<file path="config.mk">
export PLATFORM = ihp-sg13g2
export DESIGN_NAME = pri_enc_queue
export DESIGN_NICKNAME = d
export VERILOG_FILES = /design/src/rtl/pri_enc_pkg.sv /design/src/rtl/pri_enc_sel.sv /design/src/rtl/pri_enc_queue.sv
export SDC_FILE = /design/constraint.sdc
export NUM_CORES = 1
export LEC_CHECK = 0
export BUFFER_PORTS_ARGS = -buffer_cell sg13g2_buf_4
export CAP_MARGIN = 10
export CORE_AREA = 18 18 81 84
export CTS_CLUSTER_SIZE = 5
export DETAILED_ROUTE_END_ITERATION = 6
export DIE_AREA = 0 0 99 102
export PLACE_DENSITY = 0.81
export SETUP_SLACK_MARGIN = 0.5
export SYNTH_ARGS = -nofsm -noshare
export SYNTH_HDL_FRONTEND = slang
export SYNTH_SLANG_ARGS = --single-unit
</file>
<file path="constraint.sdc">
create_clock -name clk -period 1.45 [get_ports clk]
set_input_delay 0.0725 -clock clk [delete_from_list [all_inputs] [get_ports clk]]
set_output_delay 0.0725 -clock clk [all_outputs]
set_load 0.02 [all_outputs]
</file>
<file path="src/rtl/pri_enc_pkg.sv">
// rtl/pri_enc_pkg.sv - shared constants and helpers for the priority-encoder queue
package pri_enc_pkg;

   localparam int MODE_FIXED = 0;
   localparam int MODE_RR    = 1;

   // Index width for an N-wide request word; never narrower than one bit.
   function automatic int idx_width(input int n);
      return (n <= 2) ? 1 : $clog2(n);
   endfunction

endpackage

</file>
<file path="src/rtl/pri_enc_sel.sv">
// rtl/pri_enc_sel.sv - rotating highest-set-bit selector over a pending word
module pri_enc_sel
   import pri_enc_pkg::*;
#(
   parameter int N = 8,
   parameter int W = 3
) (
   input  logic [N-1:0] pending,
   input  logic [W-1:0] start,
   output logic         found,
   output logic [W-1:0] idx,
   output logic [N-1:0] onehot,
   output logic         single
);

   logic [2*N-1:0] dbl;
   logic [W:0]     shamt;
   logic [N-1:0]   rot;
   logic [W-1:0]   hi;
   logic [W:0]     sum;

   // rot[N-1] maps to start, so a highest-set search walks downward from start with wrap.
   assign dbl   = {pending, pending};
   assign shamt = {1'b0, start} + 1'b1;
   assign rot   = N'(dbl >> shamt);

   always_comb begin
      found = 1'b0;
      hi    = '0;
      for (int j = 0; j < N; j++) begin
         if (rot[j]) begin
            found = 1'b1;
            hi    = W'(j);
         end
      end
   end

   always_comb begin
      sum = {1'b0, hi} + {1'b0, start} + 1'b1;
      if (sum >= (W+1)'(N)) begin
         sum = sum - (W+1)'(N);
      end
      idx = W'(sum);
   end

   assign onehot = found ? (N'(1) << idx) : '0;
   assign single = found && ((pending & (pending - N'(1))) == '0);

endmodule

</file>
<file path="src/rtl/pri_enc_queue.sv">
// rtl/pri_enc_queue.sv - registered priority encoder that serialises a request word into index beats
module pri_enc_queue
   import pri_enc_pkg::*;
#(
   parameter  int N    = 8,
   parameter  int MODE = MODE_FIXED,
   localparam int W    = idx_width(N)
) (
   input  logic         clk,
   input  logic         rst_n,
   input  logic [N-1:0] req,
   input  logic         req_valid,
   output logic         req_ready,
   output logic [W-1:0] grant_idx,
   output logic [N-1:0] grant_onehot,
   output logic         grant_valid,
   input  logic         grant_ready,
   output logic         last,
   output logic         zero_err
);

   logic [N-1:0] pending;
   logic [W-1:0] ptr;
   logic [W-1:0] start;
   logic         sel_found;
   logic [W-1:0] sel_idx;
   logic [N-1:0] sel_onehot;
   logic         sel_single;
   logic         accept;
   logic         slot_free;
   logic         load;

   assign req_ready = (pending == '0);
   assign accept    = req_valid && req_ready;
   assign slot_free = !grant_valid || grant_ready;
   assign load      = sel_found && slot_free;
   assign start     = (MODE == MODE_RR) ? ptr : W'(N-1);

   pri_enc_sel #(
      .N (N),
      .W (W)
   ) u_sel (
      .pending (pending),
      .start   (start),
      .found   (sel_found),
      .idx     (sel_idx),
      .onehot  (sel_onehot),
      .single  (sel_single)
   );

   // accept and load are exclusive: accept needs pending empty, load needs it non-empty.
   always_ff @(posedge clk) begin
      if (!rst_n) begin
         pending      <= '0;
         grant_idx    <= '0;
         grant_onehot <= '0;
         grant_valid  <= 1'b0;
         last         <= 1'b0;
         zero_err     <= 1'b0;
         ptr          <= W'(N-1);
      end else begin
         zero_err <= accept && (req == '0);
         if (accept) begin
            pending <= req;
         end else if (load) begin
            pending <= pending & ~sel_onehot;
         end
         if (load) begin
            grant_idx    <= sel_idx;
            grant_onehot <= sel_onehot;
            grant_valid  <= 1'b1;
            last         <= sel_single;
            if (MODE == MODE_RR) begin
               ptr <= (sel_idx == '0) ? W'(N-1) : sel_idx - W'(1);
            end
         end else if (grant_valid && grant_ready) begin
            grant_onehot <= '0;
            grant_valid  <= 1'b0;
            last         <= 1'b0;
         end
      end
   end

endmodule

</file>
==> impl_results.md, run 1 <==
* First-pass GRT wire length at 7610 um
* Drc violations at 0
* Crit path kind: flop to flop
* Fillers at about 180
* Final Wtd Congestion at 0.4904
* Synth Area per Inst at 16.90 um^2
* Max-slew violation count at 0
* RR Endpoint: grant_onehot[7]
* Total GRT Usage at 6.946%
* Core ar. at 4010 um^2
* Signal arrival time at the worst endpoint at 1230 ps
* CTS root buf: buf_2
* Synthesis Warnings at 1
* Setup TNS at 0 ps
* Final wirelength at 5300 um
* Critical Path End Type: flop
* Hold Path Class: input pin to flop
* Pin count of the biggest net entering global routing at 9
* Top post-synthesis cells by area: dfrbpq_1 53%, a22oi_1 6.9%, nor2_1 6.7%
* Tap cell count at 0
* Hold Crit Endpoint: pending[2]
* RR Startpoint: pending[5]
* FF-to-FF setup slack at between 300 and 400 ps
* Number of global-route vias before repair at 1189
* FP Rows at 17
* Hold Fails Final Rpt at 0
* Mapped cell area at 2045 um^2
* Initial Utilization at 51.00%
* Yosys cell types at 30
* Max clock buf depth at 2
* Dominant cell type by area after synthesis: dfrbpq_1
* Layout cell share with drive strength beyond 1 at 32.39%
* Final net count at roughly 230
* Share of the synthesized area in the top cell type at between 50% and 60%
* Initial DRC count at 198
* Crit path cell chain: nor4_2 -> nand2_2 -> o21ai_1 -> buf_2 -> buf_2 -> o21ai_1
* Critical Path Max Stage Delay at 220 ps
* Fin crit share at roughly 80%
* Buffers & Inverters on Critical Path at 2
* Max-cap violations at 0
* DIE AREA at 10100 um^2
* Fin worst setup slack at 303.1 ps
* Delay-heaviest family, CP: simple AND/OR/NAND/NOR gates
* Pins over their fanout limit at 0
* IO Pins at 27
* Via count at 1292
* Measured slew at the worst slew-check pin at 208.2 ps
* Most frequent cells in the layout: 29 x buf_1, 25 x buf_4, 22 x tiehi
* Power, Total at approximately 2100 uW
* Final setup vio count at 0
* RSZ-0062 raised after global routing: yes
* Most common cell after layout, fill and taps aside: buf_1
* DP HPWL at 3184 um
* Area Growth Syn to Fin at 47.65%
* Worst Hold Depth at 3
* Tmin final at 1147 ps
* Slowest CP cell: nor4_2
* Place WS at 130.9 ps
* CTS H-tree lvls at 2
* Num CTS Buffers at 5
* Antenna diodes at 0
* WP data required at about 1500 ps
* Vias per cell at 6.066
* Initial antenna violation count at 0
* Synth Instances at 121
* CTS tree: built
* Die X at slightly below 100 um
* Power per cell area at between 600 and 700 nW/um^2
* Post-Layout Inst Area at 3019 um^2
* Worst skew pair latency at ~200 ps
* Outcome: finished clean
* R2r worst-path depth at 6
* Final ANT Viol Nets at 0
* WL/cell at 24.88 um
* Remaining global-route overflow at 0
* Slew HR at 91.70%
* Sequential area share after synthesis at a little over half
* Sink Count at 22
* Synthesized flop and latch total at 22
* Post-DP Area at 2549 um^2
* Pleak at 0.08393 uW
* Achievable Freq at 871.9 MHz
* DR pass1 iterations at 4
* Die height at 102 um
* Reg clk slew, reported paths at about 70 ps
* IO buf count at 26
* Fin Clk Skew at 8.222 ps
* Critical path startpoint category: flop
* Critical path fanouts, max at 6
* Peak supply drop at 4.430 mV
* Hold_sp: req[2]
where the power goes:
| part | total (uW) | internal [uW] | switching [uW] |
|---|---|---|---|
| sequential | 1010 | 959 | 52.8 |
| combinational | 899 | 443 | 456 |
| clock | 199 | 73.0 | 126 |
| total | 2110 | 1470 | 635 |
repair_timing:
action / in CTS / in global routing
pin swaps: 20 / 11
setup buffers: 22 / 15
resized for setup: 24 / 10
hold buffers: 0 / 0
setup endpoints to repair: 21 / 23
worst max-delay path by stage:
stage,endpoint,slack [ps],from,cells past startpoint
after floorplan,grant_onehot[6],420,pending[7],7
after global placement,grant_onehot[6],260,pending[4],6
after detailed placement,grant_onehot[7],130,pending[4],6
after CTS,grant_onehot[7],390,pending[5],6
after global routing,grant_onehot[7],210,pending[2],6
final,grant_onehot[7],300,pending[5],6
per-stage QoR:
stage                     cells  util, %  hold slack, ps
after floorplan             142        -           182.7
after global placement      169    63.57           258.8
after detailed placement    169    63.57           261.2
after CTS                   198    71.54           44.81
after global routing        213    75.29           50.40
final                       213    75.29           45.56
synthesized netlist by cell type:
| library cell | count |
|---|---|
| a221oi_1 | 2 |
| buf_2 | 2 |
| nand4_1 | 1 |
| xor2_1 | 1 |
| nor4_1 | 1 |
| a22oi_1 | 13 |
| and3_1 | 1 |
| and2_1 | 2 |
| nor2b_1 | 1 |
| o21ai_1 | 7 |
| nand3_1 | 5 |
| or4_1 | 1 |
| buf_4 | 1 |
| dfrbpq_1 | 22 |
| nor4_2 | 2 |
| nand2_2 | 1 |
| or2_1 | 1 |
| nand3b_1 | 1 |
| buf_1 | 1 |
| mux2_1 | 1 |
| xnor2_1 | 1 |
| nor3_1 | 5 |
| nor2_1 | 19 |
| buf_8 | 2 |
| a21oi_1 | 8 |
| and4_1 | 1 |
| inv_1 | 4 |
| nand2_1 | 9 |
| tiehi | 1 |
| nand2b_1 | 4 |
worst reg2reg max path: cells and delay by family (launching register included):
family | cells | stage delay, ps
simple gates | 2 | 320
compound gates | 2 | 250
buf+inv | 2 | 250
flops | 1 | 210
registers in the layout, summed over array words and instances, names as in the netlist:
name / flops
zero_err: 1
last: 1
grant_idx: 3
grant_valid: 1
grant_onehot: 8
pending: 8
cells by family after synthesis:
kind of cell    synth area share [%]
flops                          52.72
other cells                   0.3550
compound gates                 14.98
mux                           0.8875
simple gates                   24.32
xor+xnor                       1.420
buf+inv                        5.325
layer usage:
layer	track usage [%]	vias up	wire, um
Metal1	-	612	-
Metal2	19.28	581	2568
Metal4	0.2351	0	661
Metal3	9.327	99	2070
Metal5	0	-	0
cell type report:
cell class	instances	area [um^2]	share of cell area, %
Clock buffer	5	45.36	1.502
Clock inverter	2	10.89	0.3606
Inverter	4	27.22	0.9014
Multi-Input combinational cell	88	909.0	30.11
Sequential cell	22	1090	36.12
Tie cell	22	159.7	5.288
Timing Repair Buffer	70	776.6	25.72
Note: power is estimated with default switching activity, not from simulation.
==> inputs of run 2 (changes only) <==
--- a/config.mk
+++ b/config.mk
@@ -5,13 +5,13 @@
 export SDC_FILE = /design/constraint.sdc
 export NUM_CORES = 1
 export LEC_CHECK = 0
+export ABC_AREA = 1
 export BUFFER_PORTS_ARGS = -buffer_cell sg13g2_buf_4
 export CAP_MARGIN = 10
-export CORE_AREA = 18 18 81 84
+export CORE_UTILIZATION = 48
 export CTS_CLUSTER_SIZE = 5
 export DETAILED_ROUTE_END_ITERATION = 6
-export DIE_AREA = 0 0 99 102
-export PLACE_DENSITY = 0.81
+export PLACE_DENSITY = 0.78
 export SETUP_SLACK_MARGIN = 0.5
 export SYNTH_ARGS = -nofsm -noshare
 export SYNTH_HDL_FRONTEND = slang
==> constraint.sdc (replaced) <==
create_clock -name clk -period 1.05 [get_ports clk]
set_input_delay 0.0525 -clock clk [delete_from_list [all_inputs] [get_ports clk]]
set_output_delay 0.0525 -clock clk [all_outputs]
set_load 0.02 [all_outputs]
==> run 2 against run 1 <==
Effect of this change:
- the run now ends with negative setup slack unresolved
- largest cell class unchanged
- routed wire length is 5.3% higher
- flip-flop and latch count unchanged
- register-to-register slack got worse by 350 ps
- synthesized area fell by 1.1%
- global-route usage up 1.1 points
- power rose by 130%
- fmax increased by 4.4%
- non-clock buffer count up 7
==> impl_results.md, run 2 <==
* Outcome: finished, violations left
* Failing checks: negative setup slack
* Layout cell share with drive strength beyond 1 at between 40% and 50%
* Power, Total at 4837 uW
* Initial DRC count at 177
* Fin worst setup slack at -48.90 ps
* Via count at 1366
* CTS tree: built
* Max-cap violations at 0
* Final Wtd Congestion at 0.4693
* WP data required at 1130 ps
* Final setup vio count at 12
* Measured slew at the worst slew-check pin at 180.2 ps
* Setup TNS at -271.5 ps
* Yosys cell types at 20
* Final Util at 85.73%
* Crit path kind: flop to flop
* Synthesized flop and latch total at 22
* DR pass1 iterations at 4
* Main synth FF type: dfrbpq_1
* Most common cell in the synthesized netlist: nand2_1
* Non-Filler Instances at 241
* Remaining global-route overflow at 0
* Achievable Freq at 910.0 MHz
* Worst Hold Depth at 3
* Synth Instances at 137
* Critical Path End Type: flop
* Die height at 99.92 um
* Power per cell area at 1450 nW/um^2
* Reg clk slew, reported paths at ~70 ps
* Worst skew pair latency at 210 ps
* FF-to-FF setup slack at -50 ps
* Dominant cell type by area after synthesis: dfrbpq_1
* Final ANT Viol Nets at 0
* Fin Clk Skew at ~13 ps
* First-pass GRT wire length at 8395 um
* Slew HR at between 90 and 100%
* R2r worst-path depth at 7
* DIE AREA at between 9000 and 10000 um^2
* Drc violations at 0
* Synthesis Warnings at 1
* CTS H-tree lvls at 2
* Post-DP Area at 2642 um^2
* Num CTS Buffers at 5
* Die X at 99.92 um
* RR Startpoint: pending[3]
* Synth Area per Inst at 14.77 um^2
* Hold Crit Endpoint: pending[3]
* Final net count at 252
* IO buf count at 26
* Max clock buf depth at 2
* Tmin final at roughly 1100 ps
* DP HPWL at roughly 3400 um
* Pins over their fanout limit at 0
* Core ar. at 3890 um^2
* Signal arrival time at the worst endpoint at 1180 ps
* Final wirelength at between 5000 and 6000 um
* Max-slew violation count at 0
* Vias per cell at about 5.7
* Sequential area share after synthesis at 53.28%
* Antenna diodes at 0
* Critical path startpoint category: flop
* Tap cell count at 0
* Hold Fails Final Rpt at 0
* Pin count of the biggest net entering global routing at 9
* Critical path fanouts, max at 4
* Post-Layout Inst Area at 3335 um^2
* Commonest cells in the netlist: 32 x nand2_1, 22 x a21oi_1, 22 x dfrbpq_1, 13 x inv_1, 12 x nor2_1
* Initial Utilization at 52.01%
* Hold Path Class: input pin to flop
* Most common cell after layout, fill and taps aside: buf_1
* Hold_sp: req[3]
* Inst Count DP at 194
* WL/cell at 23.15 um
* CTS root buf: buf_2
* Total GRT Usage at 8.018%
* Most frequent cells in the layout: 37 x buf_1, 22 x nand2_1, 22 x tiehi
* Share of the synthesized area in the top cell type at 53.28%
* Fin crit share at 104.7%
* Peak supply drop at 37.89 mV
* Number of global-route vias before repair at 1289
* RSZ-0062 raised after global routing: yes
* Area Growth Syn to Fin at 64.84%
* Pleak at 0.07029 uW
* Initial antenna violation count at 0
* IO Pins at 27
* Biggest regs: grant_onehot: 8 flops, pending: 8 flops, grant_idx: 3 flops
* RR Endpoint: pending[1]
* FP Rows at 16
* Mapped cell area at 2023 um^2
* Top post-synthesis cells by area: dfrbpq_1 53%, nand2_1 11%, a21oi_1 9.9%
* Sink Count at 22
-- run 2: cell count changes after synthesis, moves of 7 or more --
cell | before | now
a21oi_1 | 8 | 22
inv_1 | 4 | 13
nor2_1 | 19 | 12
nand2_1 | 9 | 32
a22oi_1 | 13 | 3
-- run 2: cell type report --
class | instances | area [um^2]
timing repair buffer | 77 | 968.9
tie | 22 | 159.7
clock buffer | 6 | 52.62
fill | 122 | 555.2
multi-input combinational | 97 | 934.4
clock inverter | 2 | 10.89
sequential | 22 | 1116
inverter | 15 | 92.53
-- run 2: power by group --
group	internal [uW]	switching, uW
combinational	1350	1540
sequential	1520	130
clock	111	185
total	2980	1850
-- run 2: cells by family after synthesis --
kind of cell | synth area share, %
AND/OR/NAND/NOR | 26.28
other | 0.3588
flip-flops | 53.28
buffers and inverters | 4.933
AO/OA/AOI/OAI | 15.15
-- run 2: layer usage --
layer	track usage [%]	vias to the layer above	routed length (um)
Metal5	0	-	0
Metal4	0.5008	0	654
Metal3	10.79	109	1989
Metal2	22.33	602	2937
Metal1	-	655	-
-- run 2: stage by stage --
step	setup WS (ps)	hold slack, ps
2_1_floorplan	2.761	139.6
3_3_place_gp	24.33	218.3
3_5_place_dp	-22.46	217.2
4_1_cts	50.65	6.861
5_1_grt	-131.4	3.928
6_report	-48.90	28.46
-- run 2: repair_timing --
action,in CTS,in global routing
setup endpoints to repair,37,37
setup buffers,34,3
endpoints found under the hold margin,1,1
pin swaps,15,10
hold buffers,1,1
resized for setup,47,21
-- run 2: how the worst max path moves through the flow --
| stage | to | slack (ps) | startpoint | cells after the start |
|---|---|---|---|---|
| 2_1_floorplan | grant_onehot[0] | 3 | pending[5] | 7 |
| 3_3_place_gp | grant_onehot[5] | 20 | pending[4] | 8 |
| 3_5_place_dp | pending[0] | -20 | pending[0] | 9 |
| 4_1_cts | pending[5] | 50 | pending[2] | 8 |
| 5_1_grt | pending[1] | -130 | pending[3] | 7 |
| 6_report | pending[1] | -50 | pending[3] | 7 |
-- run 2: critical path: stages (launching register included) --
cell	delay (ps)
dfrbpq_2	220
buf_8	80
o21ai_1	160
nand2_2	120
a21oi_2	100
nand3_1	160
nand2_1	70
a21oi_1	70
==> inputs of run 3 (changes only) <==
--- a/config.mk
+++ b/config.mk
@@ -13,6 +13,8 @@
 export DETAILED_ROUTE_END_ITERATION = 6
 export PLACE_DENSITY = 0.78
 export SETUP_SLACK_MARGIN = 0.5
+export SKIP_LAST_GASP = 1
 export SYNTH_ARGS = -nofsm -noshare
 export SYNTH_HDL_FRONTEND = slang
 export SYNTH_SLANG_ARGS = --single-unit
+export TNS_END_PERCENT = 20
==> run 3 against run 2 <==
Effect of this change:
- the run now ends clean
- global-route usage down 0.85 points
- power fell by 14%
- first-iteration DRC count down 28%
- routed wire length is 16% lower
- count of clock-buffer cells in the layout stayed put
- critical path depth increased by 1
- cell area fell by 11%
- core utilization decreased by 9.8 points
- flip-flop and latch count unchanged
- critical endpoint is now pending[3]
- largest power group unchanged
- highest routed layer unchanged
==> impl_results.md, run 3 (synthesis results as in run 2) <==
* Outcome: finished clean
* RSZ-0062 raised after global routing: yes
* Critical Path Max Stage Delay at 210 ps
* R2r worst-path depth at 8
* CTS root buf: buf_2
* Max-slew violation count at 0
* Number of global-route vias before repair at around 1.2k
* Fin worst setup slack at roughly 34 ps
* First-pass GRT wire length at 7502 um
* Antenna diodes at 0
* Most frequent cells in the layout: 28 x buf_1, 26 x buf_4, 24 x nand2_1
* Die X at approximately 100 um
* Biggest regs: grant_onehot: 8 flops, pending: 8 flops, grant_idx: 3 flops
* Max clock buf depth at 2
* Pin count of the biggest net entering global routing at 9
* Remaining global-route overflow at 0
* RR Startpoint: pending[5]
* Inst Count DP at 194
* Final net count at around 230
* DIE AREA at 9984 um^2
* Final setup vio count at 0
* Crit path kind: flop to flop
* CTS H-tree lvls at 2
* Worst skew pair latency at 200 ps
* Critical path fanouts, max at 6
* Tmin final at 1016 ps
* Pins over their fanout limit at 0
* FP Rows at 16
* Die height at 99.92 um
* Worst Hold Depth at 3
* Sink Count at 22
* Hold_sp: rst_n
* Tap cell count at 0
* Slew HR at 92.97%
* Area Growth Syn to Fin at 46.01%
* Slowest CP cell: dfrbpq_2
* Total GRT Usage at between 7 and 8%
* Layout cell share with drive strength beyond 1 at between 30% and 40%
* Critical path startpoint category: flop
* Initial Utilization at 52.01%
* Drc violations at 0
* DP HPWL at between 3000 and 4000 um
* IO buf count at 26
* Final Wtd Congestion at about 0.47
* IO Pins at 27
* CTS tree: built
* Via count at 1207
* WP data required at 1120 ps
* Fillers at 177
* DR pass1 iterations at 4
* Crit path cell chain: nor2_2 -> nand2_2 -> nor2_2 -> nand2_2 -> buf_1 -> inv_4 -> nand2_1 -> a21oi_1
* Pleak at 0.07856 uW
* Hold Path Class: input pin to flop
* Signal arrival time at the worst endpoint at between 1000 and 1500 ps
* Hold Fails Final Rpt at 0
* Initial antenna violation count at 0
* Power per cell area at 1401 nW/um^2
* Vias per cell at 5.437
* Num CTS Buffers at 5
* Final hold slack at 21.41 ps
* WL/cell at 21.12 um
* Peak supply drop at 31.22 mV
* Measured slew at the worst slew-check pin at 176.3 ps
* Core ar. at between 3000 and 4000 um^2
* Reg clk slew, reported paths at 70 ps
* Fin crit share at about 97%
* CP startpoint: pending[5]
* Place WS at -33.04 ps
* Non-Filler Instances at approximately 220
* Critical Path End Type: flop
* Achievable Freq at around 1000 MHz
* Final ANT Viol Nets at 0
* Fin Clk Skew at 12.49 ps
* Final wirelength at 4688 um
* Initial DRC count at 127
* Most common cell after layout, fill and taps aside: buf_1
* Max-cap violations at 0
## run 3: cell count changes in the layout (fill, tap and decap cells not counted), sizes merged
cell         previous run  this run
buf                    81        64
dlygate4sd3             2         0
## run 3: critical path: cells and delay by family (launching register included)
family                 cells  cell delay, ps
buffers and inverters      2             180
flip-flops                 1             210
AND/OR/NAND/NOR            5             420
AO/OA/AOI/OAI              1              80
## run 3: stage by stage
stage	power (uW)	area, um^2	TNS [ps]	utilization (%)
detailed placement	3283	2635	-126.0	67.72
global placement	3251	2635	0	67.72
finish	4138	2954	0	75.93
floorplan	2634	2185	0	-
CTS	3956	2885	0	74.16
global route	4428	2954	-392.8	75.93
## run 3: power by group
part / switching (uW) / total, uW / internal [uW]
sequential: 103 / 1590 / 1490
combinational: 1300 / 2250 / 948
clock: 183 / 295 / 112
## run 3: area by class of cell
type	count	area, um^2	area share, %
Sequential cell	22	1090	36.92
Clock inverter	2	10.89	0.3686
Clock buffer	6	52.62	1.781
Tie cell	22	159.7	5.405
Multi-Input combinational cell	97	914.5	30.96
Inverter	15	92.53	3.133
Timing Repair Buffer	58	633.2	21.44
## run 3: worst paths after layout
path / endpoint / slack (ps)
worst max-delay path: pending[3] / 30
worst min-delay path: grant_idx[0] / 20
worst max register to register: pending[3] / 30
worst min register to register: grant_onehot[2] / 310
## run 3: routing by layer
layer | vias to the layer above | global-route usage (%) | wire (um)
Metal1 | 617 | - | -
Metal5 | - | 0 | 0
Metal3 | 75 | 9.500 | 1704
Metal2 | 515 | 19.43 | 2537
Metal4 | 0 | 1.152 | 446
## run 3: what timing repair did
item | 4_1_cts | 5_1_grt
pin swaps | 12 | 10
setup buffers | 13 | 7
gates resized for setup | 21 | 5
hold buffers | 0 | 0
endpoints found under the hold margin | 0 | 0
endpoints found under the setup margin | 37 | 37
